[src/rtl/serial_addsub.sv]
// Bit-serial adder/subtractor: one full-adder cell and a carry flip-flop, LSB first,
// with a start/busy/done handshake. Subtraction is computed as a + ~b + 1.
module serial_addsub #(
    parameter int WIDTH = 8
) (
    input  logic             clk,
    input  logic             rst_n,
    input  logic             start,
    input  logic             sub,
    input  logic [WIDTH-1:0] a,
    input  logic [WIDTH-1:0] b,
    output logic             busy,
    output logic             done,
    output logic [WIDTH-1:0] sum,
    output logic             cout,
    output logic             ovf
);

    localparam int CW = $clog2(WIDTH + 1);

    typedef enum logic [1:0] {
        IDLE,
        RUN,
        DONE
    } state_t;

    state_t           state;
    logic [WIDTH-1:0] sh_a;
    logic [WIDTH-1:0] sh_b;
    logic [WIDTH-1:0] acc;
    logic [WIDTH-1:0] acc_next;
    logic             carry;
    logic [CW-1:0]    cnt;
    logic             bit_s;
    logic             carry_next;
    logic             last_bit;

    always_comb begin
        bit_s      = sh_a[0] ^ sh_b[0] ^ carry;
        carry_next = (sh_a[0] & sh_b[0]) | (sh_a[0] & carry) | (sh_b[0] & carry);
        // NOTE: acc_next gets a full default before the MSB override, so no latch is inferred.
        acc_next            = acc >> 1;
        acc_next[WIDTH-1]   = bit_s;
        last_bit            = (cnt == CW'(WIDTH - 1));
    end

    // NOTE: every register here uses non-blocking assignment so all updates see pre-edge values.
    always_ff @(posedge clk or negedge rst_n) begin
        if (!rst_n) begin
            state <= IDLE;
            sh_a  <= '0;
            sh_b  <= '0;
            acc   <= '0;
            carry <= 1'b0;
            cnt   <= '0;
            busy  <= 1'b0;
            done  <= 1'b0;
            sum   <= '0;
            cout  <= 1'b0;
            ovf   <= 1'b0;
        end else begin
            done <= 1'b0;
            case (state)
                IDLE, DONE: begin
                    if (start) begin
                        sh_a  <= a;
                        sh_b  <= sub ? ~b : b;
                        carry <= sub;
                        cnt   <= '0;
                        acc   <= '0;
                        busy  <= 1'b1;
                        state <= RUN;
                    end else begin
                        state <= IDLE;
                    end
                end
                RUN: begin
                    sh_a  <= sh_a >> 1;
                    sh_b  <= sh_b >> 1;
                    carry <= carry_next;
                    acc   <= acc_next;
                    cnt   <= cnt + CW'(1);
                    // MSB stage: carry holds the carry into the MSB, carry_next the carry out.
                    if (last_bit) begin
                        sum   <= acc_next;
                        cout  <= carry_next;
                        ovf   <= carry ^ carry_next;
                        busy  <= 1'b0;
                        done  <= 1'b1;
                        state <= DONE;
                    end
                end
                default: state <= IDLE;
            endcase
        end
    end

endmodule

[config.mk]
export PLATFORM = asap7
export DESIGN_NAME = serial_addsub
export DESIGN_NICKNAME = d
export VERILOG_FILES = /design/src/rtl/serial_addsub.sv
export SDC_FILE = /design/constraint.sdc
export NUM_CORES = 1
export LEC_CHECK = 0
export BUFFER_PORTS_ARGS = -buffer_cell BUFx2_ASAP7_75t_R
export CAP_MARGIN = 20
export CORE_ASPECT_RATIO = 0.8
export CORE_MARGIN = 1.5
export CORE_UTILIZATION = 35
export CORNER = WC
export CTS_BUF_LIST = BUFx16f_ASAP7_75t_R
export CTS_CLUSTER_SIZE = 24
export DETAILED_ROUTE_END_ITERATION = 16
export SLEW_MARGIN = 20
export SYNTH_ARGS = -nofsm -noshare
export SYNTH_HDL_FRONTEND = slang
export SYNTH_SLANG_ARGS = --single-unit
[constraint.sdc]
# times in ps, capacitances in fF
create_clock -name clk -period 360 [get_ports clk]
set_input_delay 54 -clock clk [delete_from_list [all_inputs] [get_ports clk]]
set_output_delay 54 -clock clk [all_outputs]
set_load 2 [all_outputs]
==> results of run 1 <==
per-stage QoR:
stage / cell area, µm² / instances
2_1_floorplan: 32.0 / 230
3_3_place_gp: 35.8 / 316
3_5_place_dp: 35.8 / 316
4_1_cts: 37.5 / 324
5_1_grt: 37.5 / 324
6_report: 37.5 / 324
cells in the mapped netlist (2+ instances only):
master and number:
OAI22x1 7, OA31x2 2, BUFx2 15, AOI21x1 9, AND3x1 9, AO221x1 8, AND5x1 8, AND2x2 2
DFFASRHQNx1 42, AO32x1 10, INVx1 37, OR5x1 2, OR4x1 2, OA21x2 2, AO31x2 2, BUFx3 2
XOR2x2 9, AO21x1 11
layer usage:
metal  track usage, %  vias to the layer above
M2               10.7                     1098
M7                  0                        -
M5               1.86                        0
M4               1.38                       24
M3               7.75                       99
M1                  -                      758
M6                  0                        0
registers in the layout (all words and copies together), names as in the netlist:
| signal | flops |
|---|---|
| sh_a | 8 |
| cnt | 4 |
| done | 1 |
| busy | 1 |
| sh_b | 8 |
| cout | 1 |
| carry | 1 |
| ovf | 1 |
| acc | 7 |
| state | 2 |
| sum | 8 |
cell usage in the layout (no fill, tap or decap), types with 3 or more instances in the layout:
master       instances
AO221x1              8
AO32x1              10
XOR2x2               9
OAI22x1              7
AND5x1               8
INVx1               38
AND3x1               9
INVx2                3
AOI21x1              9
TIEHIx1             42
BUFx2               39
DFFASRHQNx1         42
AO21x1              11
BUFx16f              5
final timing paths:
check	start	end	slack (ps)	cells after the start
worst min register to register	sum[4]	sum[4]	85	1
max in group asynchronous	rst_n	cout	222	2
min in group clk	a[7]	sh_a[7]	39	2
worst max register to register	carry	sum[7]	21	4
worst max-delay path	carry	sum[7]	21	4
worst min-delay path	rst_n	sh_b[4]	17	1
power breakdown:
group          switching (mW)  internal [mW]  total (mW)
Sequential             0.0269          0.178       0.205
Clock                  0.0406         0.0763       0.117
Combinational           0.132          0.119       0.251
Total                   0.199          0.373       0.573
kinds of logic after synthesis:
logic type | Yosys count | share of synthesized area [%]
fa+ha+maj | 1 | 0.676
flops | 42 | 52.7
buf+inv | 56 | 10.2
simple gates | 27 | 9.12
xor+xnor | 10 | 5.31
compound gates | 52 | 21.8
other cells | 1 | 0.145
cell type report:
| class | instances | area share, % |
|---|---|---|
| clock buffers | 5 | 4.27 |
| clock inverters | 3 | 0.427 |
| inverters | 38 | 4.47 |
| multi-input cells | 90 | 29.7 |
| flip-flops and latches | 42 | 42.4 |
| well taps | 60 | 4.66 |
| tie cells | 42 | 4.90 |
| repair buffers | 44 | 9.13 |
==> run metrics, run 1 <==
final hold vios 0; Die Wd 13.4 µm; count of endpoints failing setup in the final report 0; max frequency 2.95 GHz; I/O Buffers 31; CP Capture Type flop; Synth top area share 52.7%; CTS buffer count 5; # Post-CTS Setup Buffers 0; largest area contributor in the netlist DFFASRHQNx1; share of flip-flops with an asynchronous set or reset 100%; register bit total from synthesis 42; M2 WL 228 µm; buffers plus inverters on the worst setup path 1; Die ar. 151 µm²; Seq/Total Area, Yosys 52.7%; Worst-Margin Slew 136 ps; CP Class flop to flop; CP Cell Sequence INVx1 > FAx1 > AND5x1 > AOI21x1; Synth Area per Inst 0.160 µm²; post-synth cell types 28; Worst Path Required 381 ps; min Tclk post-route 339 ps; Fin Hold WS 17.3 ps; PD cells 15,300 nW/µm²; dpl ws 24.2 ps; RSZ-0062 raised after global routing false; Worst Clk Skew 3.31 ps; YS warnings 1; CTS Buffer Depth 2; Fill cells 437; RePlAce Congestion 0.518; Die H 11.3 µm; slowest CP cell DFFASRHQNx1; gr usage total 4.40%; Final #Nets 284; Area Overhead vs Synth 24.2%; top sig layer M5; Post-Syn Instances 189; CTS Sinks 42; worst endpoint data arrival time 360 ps; post-detailed-route count of antenna-violating nets 0; Worst slew margin 57.6%; Util after Layout 44.7%; Hold Crit Class input port to async pin; first-pass GRT wire length 875 µm; core area 84.0 µm²; # IOs 32; clk slew on worst S/H paths 15 ps; Synth Cell Area 30.2 µm²; First-pass DRT Iterations 3; Resized cells post-CTS 0; Vias 1,979; Tcrit/Tclk final 94.2%; hold_buf cts 0; post-DP HPWL 400 µm; final WL 527 µm; Final Max Tran Viols 0; delay-heaviest family, CP flip-flops; M3 WL 234 µm; slowest stage delay, CP 97 ps; Clock Latency Late Sink 55 ps; Rows 30; pin count of the biggest net entering global routing 25; top post-synthesis cells by area DFFASRHQNx1, INVx1, XOR2x2; area of the multi-input gates 11.2 µm²; final setup TNS 0 ps; Ant. Diodes 0; average wire per cell in the routed design 1.63 µm; Max Fanout on Critical Path 2; Final WS setup 20.8 ps; post-DR vias/cell 6.11; status completed; CP Launch Type flop; share of layout cells above drive strength 1 26.9%; htree depth 2; Synth Flop Type DFFASRHQNx1; Max VDD drop 0.00537 V; M4 WL 40 µm; register area 15.9 µm²; initial core utilization 36.0%; TritonCTS clock tree built; gr ovfl total 0; Clock Root Buffer BUFx16f; P_leak 315 nW; initial drt markers 71; MaxCap Viol Count 0; Pwr Total 0.573 mW; # DRC 0; vias in the first global route 1,854
(Power assumes the default switching activity.)
==> run 2: changes to the inputs <==
--- a/config.mk
+++ b/config.mk
@@ -5,13 +5,13 @@
 export SDC_FILE = /design/constraint.sdc
 export NUM_CORES = 1
 export LEC_CHECK = 0
+export ABC_CLOCK_PERIOD_IN_PS = 360
 export BUFFER_PORTS_ARGS = -buffer_cell BUFx2_ASAP7_75t_R
 export CAP_MARGIN = 20
-export CORE_ASPECT_RATIO = 0.8
+export CORE_ASPECT_RATIO = 1.75
 export CORE_MARGIN = 1.5
 export CORE_UTILIZATION = 35
 export CORNER = WC
-export CTS_BUF_LIST = BUFx16f_ASAP7_75t_R
 export CTS_CLUSTER_SIZE = 24
 export DETAILED_ROUTE_END_ITERATION = 16
 export SLEW_MARGIN = 20
==> run metrics, run 2 (synthesis gave the netlist of run 1 again) <==
M4 Use GR 1.70% (+0.32 points); Worst-Margin Slew 203 ps (+67.1 ps); Final Instance Count excl. Fillers 354 (+9.3%); core area 84.6 µm² (+0.78%); gr usage total 4.64% (+0.24 points); Max Fanout on Critical Path 13 (+11); DP Area 36.5 µm² (+2.2%); pin count of the biggest net entering global routing 43 (+72%); top flop regs sh_a x8, sh_b x8, sum x8; Max VDD drop 0.00300 V (-44%); worst endpoint data arrival time 394 ps (+34 ps); initial core utilization 35.7% (-0.28 points); gr ovfl total 0 (unchanged); min Tclk post-route 340 ps (+0.958 ps); Tcrit/Tclk final 94.5% (+0.27 points); first-pass GRT wire length 911 µm (+4.1%); RePlAce Congestion 0.489 (-5.6%); CP Launch Type flop; M3 global-route usage 10.1% (+2.3 points); max frequency 2.94 GHz (-0.28%); Die H 15.3 µm (+35%); RSZ-0062 raised after global routing false; average wire per cell in the routed design 1.53 µm (-6.2%); initial drt markers 59 (-17%); Die Wd 10.0 µm (-25%); # Post-CTS Setup Buffers 0 (unchanged); Clock Latency Late Sink 81 ps (+26 ps); Worst Path Required 414 ps (+33 ps); Final #Nets 284 (unchanged); Hold Crit Class input port to flop; First-pass DRT Iterations 3 (unchanged); hold_buf cts 0 (unchanged); Area Overhead vs Synth 24.1% (about the same); share of layout cells above drive strength 1 27.3% (+0.38 points); most frequent cells in the layout DFFASRHQNx1, TIEHIx1, BUFx2; Fin Hold WS 5.77 ps (-11.5 ps); grt M2 use 8.62% (-2.1 points); Vias 1,959 (-1.0%); CP Cell Sequence INVx1 > BUFx2 > AND3x1 > OA31x2; Clock Root Buffer BUFx4; MaxCap Viol Count 0 (unchanged); PD cells 14,000 nW/µm² (-8.4%); Fill cells 470 (+7.6%); Final WS setup 19.8 ps (-0.958 ps); clk slew on worst S/H paths 35 ps (+20 ps); final instance area 37.5 µm² (about the same); Resized cells post-CTS 0 (unchanged); slowest stage delay, CP 110 ps (+13 ps); I/O Buffers 31 (unchanged); most crowded layer after global routing M3; CTS buffer count 5 (unchanged); dpl cells 346 (+9.5%); CTS Buffer Depth 2 (unchanged); post-DP HPWL 406 µm (+1.5%); P_leak 292 nW (-7.3%); count of endpoints failing setup in the final report 0 (unchanged); # IOs 32 (unchanged); Worst slew margin 36.7% (-21 points); CP Class flop to flop; slowest CP cell DFFASRHQNx1; CTS Sinks 42 (unchanged); TritonCTS clock tree built; status completed; dpl ws 22.7 ps (-1.50 ps); Ant. Diodes 0 (unchanged); CP Capture Type flop; worst reg-to-reg setup slack 20 ps (about the same); post-detailed-route count of antenna-violating nets 0 (unchanged); final setup TNS 0 ps (unchanged); Die ar. 153 µm² (+1.2%); Worst Clk Skew 4.64 ps (+1.33 ps); Final Max Tran Viols 0 (unchanged); final hold vios 0 (unchanged); vias in the first global route 1,930 (+4.1%); Rows 45 (+50%); # DRC 0 (unchanged); post-DR vias/cell 5.53 (-9.4%); htree depth 2 (unchanged); final WL 540 µm (+2.5%)
## run 2: metrics by stage
step	power, mW	utilization, %
6_report	0.524	44.3
3_3_place_gp	0.455	43.2
5_1_grt	0.549	44.3
3_5_place_dp	0.458	43.2
4_1_cts	0.528	44.3
2_1_floorplan	0.410	-
## run 2: cell type report
type,instances,area (µm²),share of cell area (%)
tap,90,2.62,7.00
tie,42,1.84,4.90
inverter,38,1.68,4.47
sequential,42,15.9,42.5
timing repair buffer,44,3.32,8.86
multi-input combinational,90,11.2,29.7
clock buffer,8,0.962,2.57
## run 2: metal layers
layer | vias up | wire, µm
M1 | 758 | -
M2 | 1100 | 181
M3 | 77 | 298
M4 | 24 | 34
M5 | 0 | 25
M6 | 0 | 0
M7 | - | 0
## run 2: where the power goes
| group | total, mW | internal (mW) | switching, mW |
|---|---|---|---|
| sequential | 0.204 | 0.176 | 0.0271 |
| combinational | 0.249 | 0.117 | 0.132 |
| clock | 0.0715 | 0.0381 | 0.0334 |
| total | 0.524 | 0.332 | 0.192 |
## run 2: worst paths after layout
kind / from / endpoint / cells after the start
worst max-delay path: state[0] / cnt[1] / 4
worst min-delay path: a[7] / sh_a[7] / 2
worst max register to register: state[0] / cnt[1] / 4
worst min register to register: sum[2] / sum[2] / 1
max in group asynchronous: rst_n / sh_b[7] / 2
min in group asynchronous: rst_n / sh_a[1] / 2
## run 2: worst max-delay path, delay by kind of cell (launching register included)
family,cells,cell delay (ps)
buffers and inverters,2,104
DFF,1,110
AOI/OAI and AO/OA,1,42
and+or+nand+nor,1,56
